`src/rtl/keypad_scanner.sv`:
```
// 4x4 active-low matrix keypad scanner: row drive, column synchroniser, frame capture,
// single-key frame coding with multi-press rejection, frame-count debounce and decoded outputs.
module keypad_scanner #(
   parameter int SCAN_DIV        = 4,
   parameter int DEBOUNCE_FRAMES = 3
) (
   input  logic       clk,
   input  logic       resetn,
   input  logic [3:0] col_n,
   output logic [3:0] row_n,
   output logic [9:0] keypad,
   output logic       startn,
   output logic       stopn,
   output logic       clearn,
   output logic       key_valid,
   output logic       key_event
);

   localparam int            SW        = $clog2(SCAN_DIV);
   localparam logic [SW-1:0] SLOT_LAST = SW'(SCAN_DIV - 1);
   localparam logic [7:0]    DB_MAX    = 8'(DEBOUNCE_FRAMES);
   localparam logic [4:0]    CODE_NONE = 5'd16;

   typedef enum logic [1:0] {ROW0, ROW1, ROW2, ROW3} row_e;

   logic [3:0]    sync1_q, sync2_q;
   logic [SW-1:0] slot_q, slot_d;
   row_e          row_q, row_d;
   logic [3:0]    row_n_q, row_n_d;
   logic [15:0]   map_q, map_d;
   logic [4:0]    cand_q, cand_d, stable_q, stable_d, shown_q;
   logic [7:0]    cnt_q, cnt_d;
   logic [9:0]    keypad_q, keypad_d;
   logic          startn_q, startn_d, stopn_q, stopn_d, clearn_q, clearn_d;
   logic          key_valid_q, key_valid_d, key_event_q, key_event_d;

   logic          slot_last, frame_end;
   logic [4:0]    nkeys, code;
   logic [3:0]    pos;

   always_comb begin
      slot_last = (slot_q == SLOT_LAST);
      frame_end = slot_last && (row_q == ROW3);
      slot_d    = slot_last ? '0 : slot_q + SW'(1);
      row_d     = slot_last ? row_e'(row_q + 2'd1) : row_q;
      case (row_d)
         ROW0:    row_n_d = 4'b1110;
         ROW1:    row_n_d = 4'b1101;
         ROW2:    row_n_d = 4'b1011;
         default: row_n_d = 4'b0111;
      endcase

      // The frame code must see row 3's columns, which land in the map on this same edge.
      map_d = map_q;
      if (slot_last) map_d[{row_q, 2'b00} +: 4] = ~sync2_q;

      nkeys = '0;
      pos   = '0;
      for (int i = 0; i < 16; i++) begin
         if (map_d[i]) begin
            nkeys = nkeys + 5'd1;
            pos   = 4'(i);
         end
      end
      code = (nkeys == 5'd1) ? {1'b0, pos} : CODE_NONE;

      cand_d   = cand_q;
      cnt_d    = cnt_q;
      stable_d = stable_q;
      if (frame_end) begin
         if (code == cand_q) begin
            cnt_d = (cnt_q == DB_MAX) ? cnt_q : cnt_q + 8'd1;
         end else begin
            cand_d = code;
            cnt_d  = 8'd1;
         end
         if (cnt_d == DB_MAX && cand_d != stable_q) stable_d = cand_d;
      end

      keypad_d = '0;
      startn_d = 1'b1;
      stopn_d  = 1'b1;
      clearn_d = 1'b1;
      case (stable_q)
         5'd0:    keypad_d[1] = 1'b1;
         5'd1:    keypad_d[2] = 1'b1;
         5'd2:    keypad_d[3] = 1'b1;
         5'd3:    startn_d    = 1'b0;
         5'd4:    keypad_d[4] = 1'b1;
         5'd5:    keypad_d[5] = 1'b1;
         5'd6:    keypad_d[6] = 1'b1;
         5'd7:    stopn_d     = 1'b0;
         5'd8:    keypad_d[7] = 1'b1;
         5'd9:    keypad_d[8] = 1'b1;
         5'd10:   keypad_d[9] = 1'b1;
         5'd11:   clearn_d    = 1'b0;
         5'd13:   keypad_d[0] = 1'b1;
         default: ;
      endcase
      key_valid_d = (|keypad_d) | ~startn_d | ~stopn_d | ~clearn_d;
      key_event_d = key_valid_d && (stable_q != shown_q);
   end

   always_ff @(posedge clk) begin
      if (!resetn) begin
         sync1_q     <= 4'hF;
         sync2_q     <= 4'hF;
         slot_q      <= '0;
         row_q       <= ROW0;
         row_n_q     <= 4'b1110;
         map_q       <= '0;
         cand_q      <= CODE_NONE;
         cnt_q       <= '0;
         stable_q    <= CODE_NONE;
         shown_q     <= CODE_NONE;
         keypad_q    <= '0;
         startn_q    <= 1'b1;
         stopn_q     <= 1'b1;
         clearn_q    <= 1'b1;
         key_valid_q <= 1'b0;
         key_event_q <= 1'b0;
      end else begin
         sync1_q     <= col_n;
         sync2_q     <= sync1_q;
         slot_q      <= slot_d;
         row_q       <= row_d;
         row_n_q     <= row_n_d;
         map_q       <= map_d;
         cand_q      <= cand_d;
         cnt_q       <= cnt_d;
         stable_q    <= stable_d;
         shown_q     <= stable_q;
         keypad_q    <= keypad_d;
         startn_q    <= startn_d;
         stopn_q     <= stopn_d;
         clearn_q    <= clearn_d;
         key_valid_q <= key_valid_d;
         key_event_q <= key_event_d;
      end
   end

   assign row_n     = row_n_q;
   assign keypad    = keypad_q;
   assign startn    = startn_q;
   assign stopn     = stopn_q;
   assign clearn    = clearn_q;
   assign key_valid = key_valid_q;
   assign key_event = key_event_q;

endmodule

```
`config.mk`:
```
export PLATFORM = asap7
export DESIGN_NAME = keypad_scanner
export DESIGN_NICKNAME = d
export VERILOG_FILES = /design/src/rtl/keypad_scanner.sv
export SDC_FILE = /design/constraint.sdc
export NUM_CORES = 1
export LEC_CHECK = 0
export ABC_AREA = 1
export BUFFER_PORTS_ARGS = -buffer_cell BUFx2_ASAP7_75t_R
export CAP_MARGIN = 40
export CORE_UTILIZATION = 65
export CORNER = TC
export DETAILED_ROUTE_END_ITERATION = 12
export GPL_TIMING_DRIVEN = 0
export HOLD_SLACK_MARGIN = 15.0
export PLACE_DENSITY = 0.86
export SYNTH_ARGS = -nofsm -noshare
export SYNTH_HDL_FRONTEND = slang
export SYNTH_SLANG_ARGS = --single-unit
```
`constraint.sdc`:
```
# times in ps, capacitances in fF
create_clock -name clk -period 2030 [get_ports clk]
set_clock_uncertainty 5 [all_clocks]
set_input_delay 609 -clock clk [delete_from_list [all_inputs] [get_ports clk]]
set_output_delay 609 -clock clk [all_outputs]
set_load 1 [all_outputs]
```
==> impl_metrics.py, run 1 <==
metrics = {
    "run_status": {
        "status": "finished clean",
    },
    "yosys": {
        "synth-seq-cells": 70,
        "synth_comb_area_leader": "simple AND/OR/NAND/NOR gates",
        "synthesis.nets": 569,
        "yosysUniqueCellTypes": 37,
        "synth-compound-area-share": 0.256,
        "yosysMostFrequentCell": "INVx1",
        "seq_area_frac_synth": 0.295,
        "synth_commonest_cells": "INVx1, DFFHQNx1, OAI21x1, AOI21x1, NOR2x1",
        "synth_flop_cell": "DFFHQNx1",
        "yosys_warnings": 1,
        "synth-xor-area-share": 0.0370,
        "synth_top_area_frac": 0.295,
        "async_flop_share": 0,
        "netlist.top_cell.by_area": "DFFHQNx1",
        "synthCells": 560,
        "synth-adder-area-share": 0.00884,
        "synth_area_leaders": "DFFHQNx1, OAI21x1, AOI21x1, NOR2x1, NAND2x1",
        "syn-cell-area_um2": 69.3,
        "synthSimpleGateAreaFrac": 0.308,
        "syn_avg_cell_area_um2": 0.124,
    },
    "cts": {
        "clk_pin_slew_ps": 38,
        "clock_latency_ps": 66,
        "cts_buffers": 9,
        "ctsResizeCount": 0,
        "root_buffer": "BUFx2",
        "cts_hold_buf": 0,
        "tritoncts": "done",
        "cts_setup_buffers": 0,
        "h-tree-depth": 3,
        "cts.sinks": 70,
        "cts_max_path_buffers": 2,
    },
    "timing": {
        "fmax_mhz": 947,
        "final_hold_viol_count": 0,
        "rsz0062_at_grt": "false",
        "fin_tns_setup_ps": 0,
        "setup_viol": 0,
        "slew-limit-headroom": 0.549,
        "tightest_slew_ps": 144,
        "timing.final.ws_setup_ps": 974,
        "fin_crit_ps": 1056,
        "min_period_over_period": 0.520,
        "drv_slew": 0,
    },
    "drt": {
        "routedWlPerCell_um": 1.68,
        "ant_nets": 0,
        "dr.pass1.iters": 4,
        "drtIter0Drc": 66,
        "via_per_inst": 6.82,
        "wl_um": 1130,
        "via_count": 4584,
        "drc": 0,
    },
    "place": {
        "pre_cts_ws_ps": 984,
        "port_buffers": 23,
        "place.gp.congestion": 0.540,
        "hpwl_um": 896,
        "dpl-instance-area_um2": 73.1,
    },
    "global_route": {
        "grt_max_degree": 13,
        "grt_pass1_wl_um": 1890,
        "grtUsageTotal": 0.0949,
        "grt_overflow": 0,
        "grt_pass1_vias": 4276,
    },
    "pwr": {
        "seqPwrFrac": 0.456,
        "combPwrFrac": 0.212,
        "swShare": 0.316,
        "clkPwrFrac": 0.331,
        "p_leak_uw": 0.0740,
        "peakVddDrop_uv": 606,
        "net-switching-power_uw": 28.9,
        "total_power_uw": 91.3,
        "intPower_uw": 62.3,
        "power_density_mw_per_mm2": 1220,
    },
    "floorplan": {
        "initial_core_util": 0.676,
        "fp.coreArea_um2": 102,
        "ios": 25,
        "rows": 37,
        "die_h_um": 12.3,
        "die_w_um": 12.3,
        "die_area_um2": 152,
    },
    "worst_setup_path": {
        "critPathLaunchType": "register",
        "cpPeakStageDelay_ps": 114,
        "required_ps": 2073,
        "critical_path_class": "reg2reg",
        "crit_slowest_cell": "FAx1",
        "cp-end-kind": "register",
        "crit_fanout": 10,
        "arrival_ps": 1099,
    },
    "cells_and_area": {
        "drive_gt1_frac": 0.258,
        "finalNetCount": 603,
        "post-route-util": 0.731,
        "area.growth.synth_to_final_pct": 8.18,
        "antenna_cells": 0,
        "fin_area_um2": 75.0,
    },
    "flow_run": {
        "maxCapViolCount": 0,
    },
    "worst_hold_path": {
        "min_path_type": "reg2reg",
    },
}
area by class of cell:
class                           instances  area [µm²]
Timing Repair Buffer                   23        1.68
Fill cell                             533        27.5
Buffer                                 21        2.11
Sequential cell                        70        20.4
Tap cell                               74        2.16
Inverter                               96        4.49
Clock inverter                          2       0.219
Clock buffer                           13        1.62
Multi-Input combinational cell        373        42.3
registers in the layout, indices dropped and copies added (netlist names):
| name | flops |
|---|---|
| shown_q | 5 |
| clearn | 1 |
| row_q | 2 |
| startn | 1 |
| sync1_q | 4 |
| keypad | 10 |
| key_event | 1 |
| slot_q | 2 |
| cnt_q | 8 |
| cand_q | 5 |
| stopn | 1 |
| row_n | 4 |
| key_valid | 1 |
| map_q | 16 |
| stable_q | 5 |
| sync2_q | 4 |
critical path, delay by kind of cell, from the launching register on:
| family | cells | cell delay, ps |
|---|---|---|
| AOI/OAI and AO/OA | 12 | 300 |
| xor gates and xnor gates | 1 | 54 |
| adders and majority gates | 2 | 181 |
| buffers and inverters | 4 | 126 |
| DFF | 1 | 73 |
| and+or+nand+nor | 13 | 287 |
routing by layer:
| layer | routed length, µm | share of wire | track usage | vias to the layer above |
|---|---|---|---|---|
| M7 | 0 | 0 | 0 | - |
| M6 | 0 | 0 | 0 | 0 |
| M5 | 17 | 0.015 | 0.0175 | 0 |
| M4 | 99 | 0.088 | 0.0254 | 20 |
| M3 | 567 | 0.50 | 0.196 | 189 |
| M2 | 445 | 0.39 | 0.223 | 2503 |
| M1 | - | - | - | 1872 |
power groups by stage:
| stage | clock [µW] | sequential (µW) | combinational, µW |
|---|---|---|---|
| floorplan | 0 | 43.4 | 17.6 |
| global placement | 0 | 43.5 | 19.1 |
| detailed placement | 0 | 43.5 | 19.3 |
| CTS | 30.5 | 41.7 | 19.4 |
| global route | 31.6 | 41.7 | 20.2 |
| finish | 30.3 | 41.7 | 19.4 |
placed cells by master, fill, tap and decap left out, types with 2 or more instances in the layout:
master    count
NOR2x1       51
XOR2x2       16
INVx2         5
OR4x1         4
NAND2x1      44
AO21x2        2
AOI22x1       2
AO21x1       13
AOI21x1      51
NAND3x2       3
OA21x2       13
NOR3x1        3
OR2x2         4
BUFx10        2
AND4x1        5
OR3x1         7
DFFHQNx1     70
NOR2x2        8
BUFx2        45
BUFx4f        3
OAI22x1       2
AND3x1        9
FAx1          3
NAND2x2      16
AO32x1       11
BUFx3         3
AND2x2       21
AND2x4        2
INVx1        87
INVx5         4
OAI21x1      58
BUFx12f       2
NAND3x1      21
AO22x1        2
path summary, 6_finish.rpt:
check,slack [ps],to,cells after the start,start
worst max-delay path,974,stable_q[2],32,slot_q[0]
worst max register to register,974,stable_q[2],32,slot_q[0]
worst min register to register,32,sync2_q[3],1,sync1_q[3]
worst min-delay path,32,sync2_q[3],1,sync1_q[3]
kinds of logic (layout without fill, tap and decap cells):
| logic type | Yosys count | in the layout |
|---|---|---|
| simple gates | 198 | 198 |
| xor+xnor | 16 | 16 |
| flops | 70 | 70 |
| buf+inv | 117 | 155 |
| compound gates | 156 | 156 |
| fa+ha+maj | 3 | 3 |
per-stage QoR:
stage          hold WS, ps  std cells
4_1_cts               31.5        672
3_3_place_gp          41.0        657
6_report              32.3        672
3_5_place_dp          40.9        657
5_1_grt               31.9        672
2_1_floorplan         40.7        560
No activity file was read; power rests on OpenSTA's default activity.
==> run 2, diff against run 1 <==
--- a/config.mk
+++ b/config.mk
@@ -8,12 +8,12 @@
 export ABC_AREA = 1
 export BUFFER_PORTS_ARGS = -buffer_cell BUFx2_ASAP7_75t_R
 export CAP_MARGIN = 40
-export CORE_UTILIZATION = 65
+export CORE_UTILIZATION = 62
 export CORNER = TC
 export DETAILED_ROUTE_END_ITERATION = 12
 export GPL_TIMING_DRIVEN = 0
 export HOLD_SLACK_MARGIN = 15.0
-export PLACE_DENSITY = 0.86
+export PLACE_DENSITY = 0.82
 export SYNTH_ARGS = -nofsm -noshare
 export SYNTH_HDL_FRONTEND = slang
 export SYNTH_SLANG_ARGS = --single-unit
==> constraint.sdc (replaced) <==
# times in ps, capacitances in fF
create_clock -name clk -period 1065 [get_ports clk]
set_clock_uncertainty 5 [all_clocks]
set_input_delay 319.5 -clock clk [delete_from_list [all_inputs] [get_ports clk]]
set_output_delay 319.5 -clock clk [all_outputs]
set_load 1 [all_outputs]
==> impl_metrics.py, run 2 (same netlist as run 1, synthesis figures left out) <==
metrics = {
    "run_status": {
        "status": "finished clean",
    },
    "cells_and_area": {
        "final_common_cell": "INVx1",
        "fin_area_um2": 75.7,
        "fin_cells": 677,
        "finalNetCount": 606,
        "drive_gt1_frac": 0.261,
        "antenna_cells": 0,
        "fillers": 541,
        "largest_register": "map_q",
        "final_cell_mix": "INVx1, DFFHQNx1, OAI21x1",
        "area.growth.synth_to_final_pct": 9.26,
        "post-route-util": 0.701,
        "largest_reg_flops": 16,
    },
    "pwr": {
        "peakVddDrop_uv": 1580,
        "p_leak_uw": 0.0752,
        "power_density_mw_per_mm2": 2450,
        "total_power_uw": 185,
    },
    "cts": {
        "clock_latency_ps": 64,
        "cts_buffers": 9,
        "h-tree-depth": 3,
        "cts_setup_buffers": 0,
        "ctsResizeCount": 0,
        "clk_pin_slew_ps": 37,
        "cts_max_path_buffers": 2,
        "root_buffer": "BUFx2",
        "tritoncts": "done",
        "cts_hold_buf": 0,
        "cts.sinks": 70,
    },
    "worst_setup_path": {
        "critical_path_class": "reg2reg",
        "cpPeakStageDelay_ps": 73,
        "r2r_slack_ps": 87,
        "crit_slowest_cell": "DFFHQNx1",
        "reg2reg_to": "stable_q[2]",
        "arrival_ps": 1022,
        "r2r-start": "slot_q[0]",
        "r2r_cells": 33,
        "required_ps": 1108,
        "critPathLaunchType": "register",
        "crit_fanout": 10,
        "cp-end-kind": "register",
    },
    "timing": {
        "rsz0062_at_grt": "false",
        "setup_viol": 0,
        "slew-limit-headroom": 0.706,
        "final_hold_viol_count": 0,
        "fin_tns_setup_ps": 0,
        "drv_slew": 0,
        "tightest_slew_ps": 94.0,
        "fmax_mhz": 1020,
        "fin_crit_ps": 978,
        "min_period_over_period": 0.919,
    },
    "drt": {
        "routedWlPerCell_um": 1.65,
        "via_per_inst": 6.70,
        "ant_nets": 0,
        "drtIter0Drc": 36,
        "wl_um": 1120,
        "drc": 0,
        "via_count": 4533,
        "dr.pass1.iters": 3,
    },
    "floorplan": {
        "ios": 25,
        "initial_core_util": 0.641,
        "die_area_um2": 158,
        "die_h_um": 12.6,
        "rows": 38,
        "die_w_um": 12.6,
        "fp.coreArea_um2": 108,
    },
    "place": {
        "dpl-instance-area_um2": 73.2,
        "place.gp.congestion": 0.551,
        "dp.cells": 659,
        "port_buffers": 23,
        "hpwl_um": 899,
    },
    "global_route": {
        "grt_pass1_vias": 4283,
        "grt_pass1_wl_um": 1890,
        "grt_max_degree": 13,
        "grt_overflow": 0,
        "grtUsageTotal": 0.0880,
    },
    "worst_hold_path": {
        "holdPathStages": 1,
        "min_path_type": "reg2reg",
        "hold_start": "sync1_q[3]",
        "hold_end": "sync2_q[3]",
    },
    "flow_run": {
        "maxCapViolCount": 0,
    },
}
[run 2: worst max-delay path by stage]
stage / start / slack, ps / end
after floorplan: slot_q[0] / 118 / stable_q[0]
after global placement: slot_q[0] / 34 / stable_q[3]
after detailed placement: slot_q[0] / 19 / stable_q[3]
after CTS: slot_q[0] / 10 / stable_q[3]
after global routing: slot_q[0] / 40 / stable_q[3]
final: slot_q[0] / 87 / stable_q[2]
[run 2: per-layer routing]
layer	GRT usage	wire length [µm]	up-vias
M7	0	0	-
M6	0	0	0
M5	0.0150	14	0
M4	0.0254	78	16
M3	0.180	558	151
M2	0.205	468	2488
M1	-	-	1878
[run 2: where the power goes]
part           switching (µW)  total (µW)  internal, µW  leakage [µW]
registers                1.09        79.4          78.3        0.0153
logic                    25.2        38.1          12.8        0.0568
clock network            28.5        67.9          39.4       0.00312
[run 2: cell type report]
type / count / area, µm² / share of cell area
Multi-Input combinational cell: 373 / 42.3 / 0.558
Sequential cell: 70 / 20.4 / 0.270
Inverter: 96 / 4.49 / 0.0593
Tap cell: 76 / 2.22 / 0.0293
Clock buffer: 14 / 2.14 / 0.0283
Buffer: 21 / 2.11 / 0.0279
Timing Repair Buffer: 26 / 1.94 / 0.0256
Clock inverter: 1 / 0.117 / 0.00154
[run 2: metrics by stage]
stage               setup WS [ps]  hold slack, ps
global route                 39.8            35.8
finish                       86.5            35.9
global placement             33.8            41.1
floorplan                     118            40.7
detailed placement           18.9            41.3
CTS                          10.3            35.0
[run 2: critical path, delay by kind of cell (launching register included)]
| kind | cells | cell delay (ps) |
|---|---|---|
| buffers and inverters | 5 | 114 |
| adders and majority gates | 2 | 137 |
| xor gates and xnor gates | 1 | 45 |
| DFF | 1 | 73 |
| and+or+nand+nor | 13 | 287 |
| AOI/OAI and AO/OA | 12 | 288 |
==> run 3, diff against run 2 <==
--- a/config.mk
+++ b/config.mk
@@ -13,7 +13,8 @@
 export DETAILED_ROUTE_END_ITERATION = 12
 export GPL_TIMING_DRIVEN = 0
 export HOLD_SLACK_MARGIN = 15.0
-export PLACE_DENSITY = 0.82
+export PLACE_DENSITY_LB_ADDON = 0.3
+export SETUP_SLACK_MARGIN = 5.0
 export SYNTH_ARGS = -nofsm -noshare
 export SYNTH_HDL_FRONTEND = slang
 export SYNTH_SLANG_ARGS = --single-unit
==> impl_metrics.py, run 3 (same netlist as run 1, synthesis figures left out) <==
metrics = {
    "worst_setup_path": {
        "crit_buf_inv": 5,
        "required_ps": 1108,
        "cpPeakStageDelay_ps": 72,
        "crit_slowest_cell": "DFFHQNx1",
        "crit_fanout": 10,
        "crit_family": "compound AO/OA/AOI/OAI gates",
        "arrival_ps": 1024,
        "critPathLaunchType": "register",
        "critical_path_class": "reg2reg",
        "cp-end-kind": "register",
    },
    "cts": {
        "clock_latency_ps": 64,
        "cts_max_path_buffers": 2,
        "tritoncts": "done",
        "ctsResizeCount": 0,
        "cts_setup_buffers": 0,
        "clk_pin_slew_ps": 36,
        "cts.sinks": 70,
        "root_buffer": "BUFx2",
        "cts_hold_buf": 0,
        "cts_buffers": 9,
        "h-tree-depth": 3,
    },
    "pwr": {
        "peakVddDrop_uv": 1440,
        "power_density_mw_per_mm2": 2310,
        "p_leak_uw": 0.0744,
    },
    "cells_and_area": {
        "final_common_cell": "INVx1",
        "antenna_cells": 0,
        "fillers": 543,
        "area.growth.synth_to_final_pct": 8.67,
        "largest_reg_flops": 16,
        "drive_gt1_frac": 0.262,
        "finalNetCount": 607,
        "regArea_um2": 20.4,
        "multiInputGateArea_um2": 42.3,
        "final_cell_mix": "INVx1, DFFHQNx1, OAI21x1",
        "post-route-util": 0.697,
        "largest_register": "map_q",
    },
    "timing": {
        "rsz0062_at_grt": "false",
        "fin_crit_ps": 980,
        "final_hold_viol_count": 0,
        "holdWs_ps": 37.0,
        "fin_tns_setup_ps": 0,
        "tightest_slew_ps": 93.0,
        "fmax_mhz": 1020,
        "min_period_over_period": 0.920,
        "timing.final.ws_setup_ps": 84.7,
        "slew-limit-headroom": 0.709,
        "setup_viol": 0,
        "drv_slew": 0,
    },
    "floorplan": {
        "die_w_um": 12.6,
        "die_h_um": 12.6,
        "ios": 25,
        "die_area_um2": 158,
        "rows": 38,
        "fp.coreArea_um2": 108,
        "initial_core_util": 0.641,
    },
    "drt": {
        "routedWlPerCell_um": 1.69,
        "dr.pass1.iters": 3,
        "wl_m3_um": 573,
        "drc": 0,
        "drtIter0Drc": 78,
        "via_count": 4616,
        "wl_m2_um": 465,
        "wl_m4_um": 95,
        "wl_um": 1150,
        "ant_nets": 0,
        "via_per_inst": 6.81,
        "route.top_layer_used": "M5",
    },
    "global_route": {
        "grt_pass1_vias": 4350,
        "grt_overflow": 0,
        "grt_pass1_wl_um": 1960,
        "grt_max_degree": 13,
        "grtUsageTotal": 0.0914,
    },
    "run_status": {
        "status": "finished clean",
    },
    "place": {
        "port_buffers": 23,
        "place.gp.congestion": 0.543,
        "hpwl_um": 913,
        "pre_cts_ws_ps": 14.3,
    },
    "worst_hold_path": {
        "min_path_type": "reg2reg",
    },
    "flow_run": {
        "maxCapViolCount": 0,
    },
}
[run 3: changes by cell type in the layout (fill, tap and decap cells not counted)]
cell / change
BUFx24: -1
BUFx10: -1
BUFx3: +1
INVx3: +2
[run 3: worst paths after layout]
check | slack (ps) | endpoint | cells after the start | start
setup / recovery | 85 | stable_q[3] | 33 | slot_q[0]
hold / removal | 37 | sync2_q[2] | 1 | sync1_q[2]
setup reg to reg | 85 | stable_q[3] | 33 | slot_q[0]
hold reg to reg | 37 | sync2_q[2] | 1 | sync1_q[2]
[run 3: power breakdown]
| group | internal (µW) | total (µW) | switching (µW) | leakage [µW] |
|---|---|---|---|---|
| registers | 78.3 | 79.4 | 1.08 | 0.0153 |
| logic | 13.1 | 38.4 | 25.2 | 0.0569 |
| clock network | 27.0 | 56.0 | 29.0 | 0.00225 |
| total | 118 | 174 | 55.3 | 0.0744 |
[run 3: routing by layer]
metal	up-vias	global-route usage
M7	-	0
M1	1880	-
M6	0	0
M3	180	0.186
M4	14	0.0214
M2	2542	0.219
M5	0	0.0155
[run 3: per-stage QoR]
step / instance area (µm²) / cells / total power [µW]
3_5_place_dp: 73.2 / 659 / 120
5_1_grt: 75.3 / 678 / 179
4_1_cts: 75.0 / 674 / 173
3_3_place_gp: 73.2 / 659 / 119
6_report: 75.3 / 678 / 174
2_1_floorplan: 69.3 / 560 / 116
[run 3: area by class of cell]
class,instances,area share
multi-input combinational,373,0.561
sequential,70,0.271
inverter,96,0.0596
tap,76,0.0294
buffer,21,0.0281
timing repair buffer,27,0.0269
clock buffer,12,0.0199
clock inverter,3,0.00348
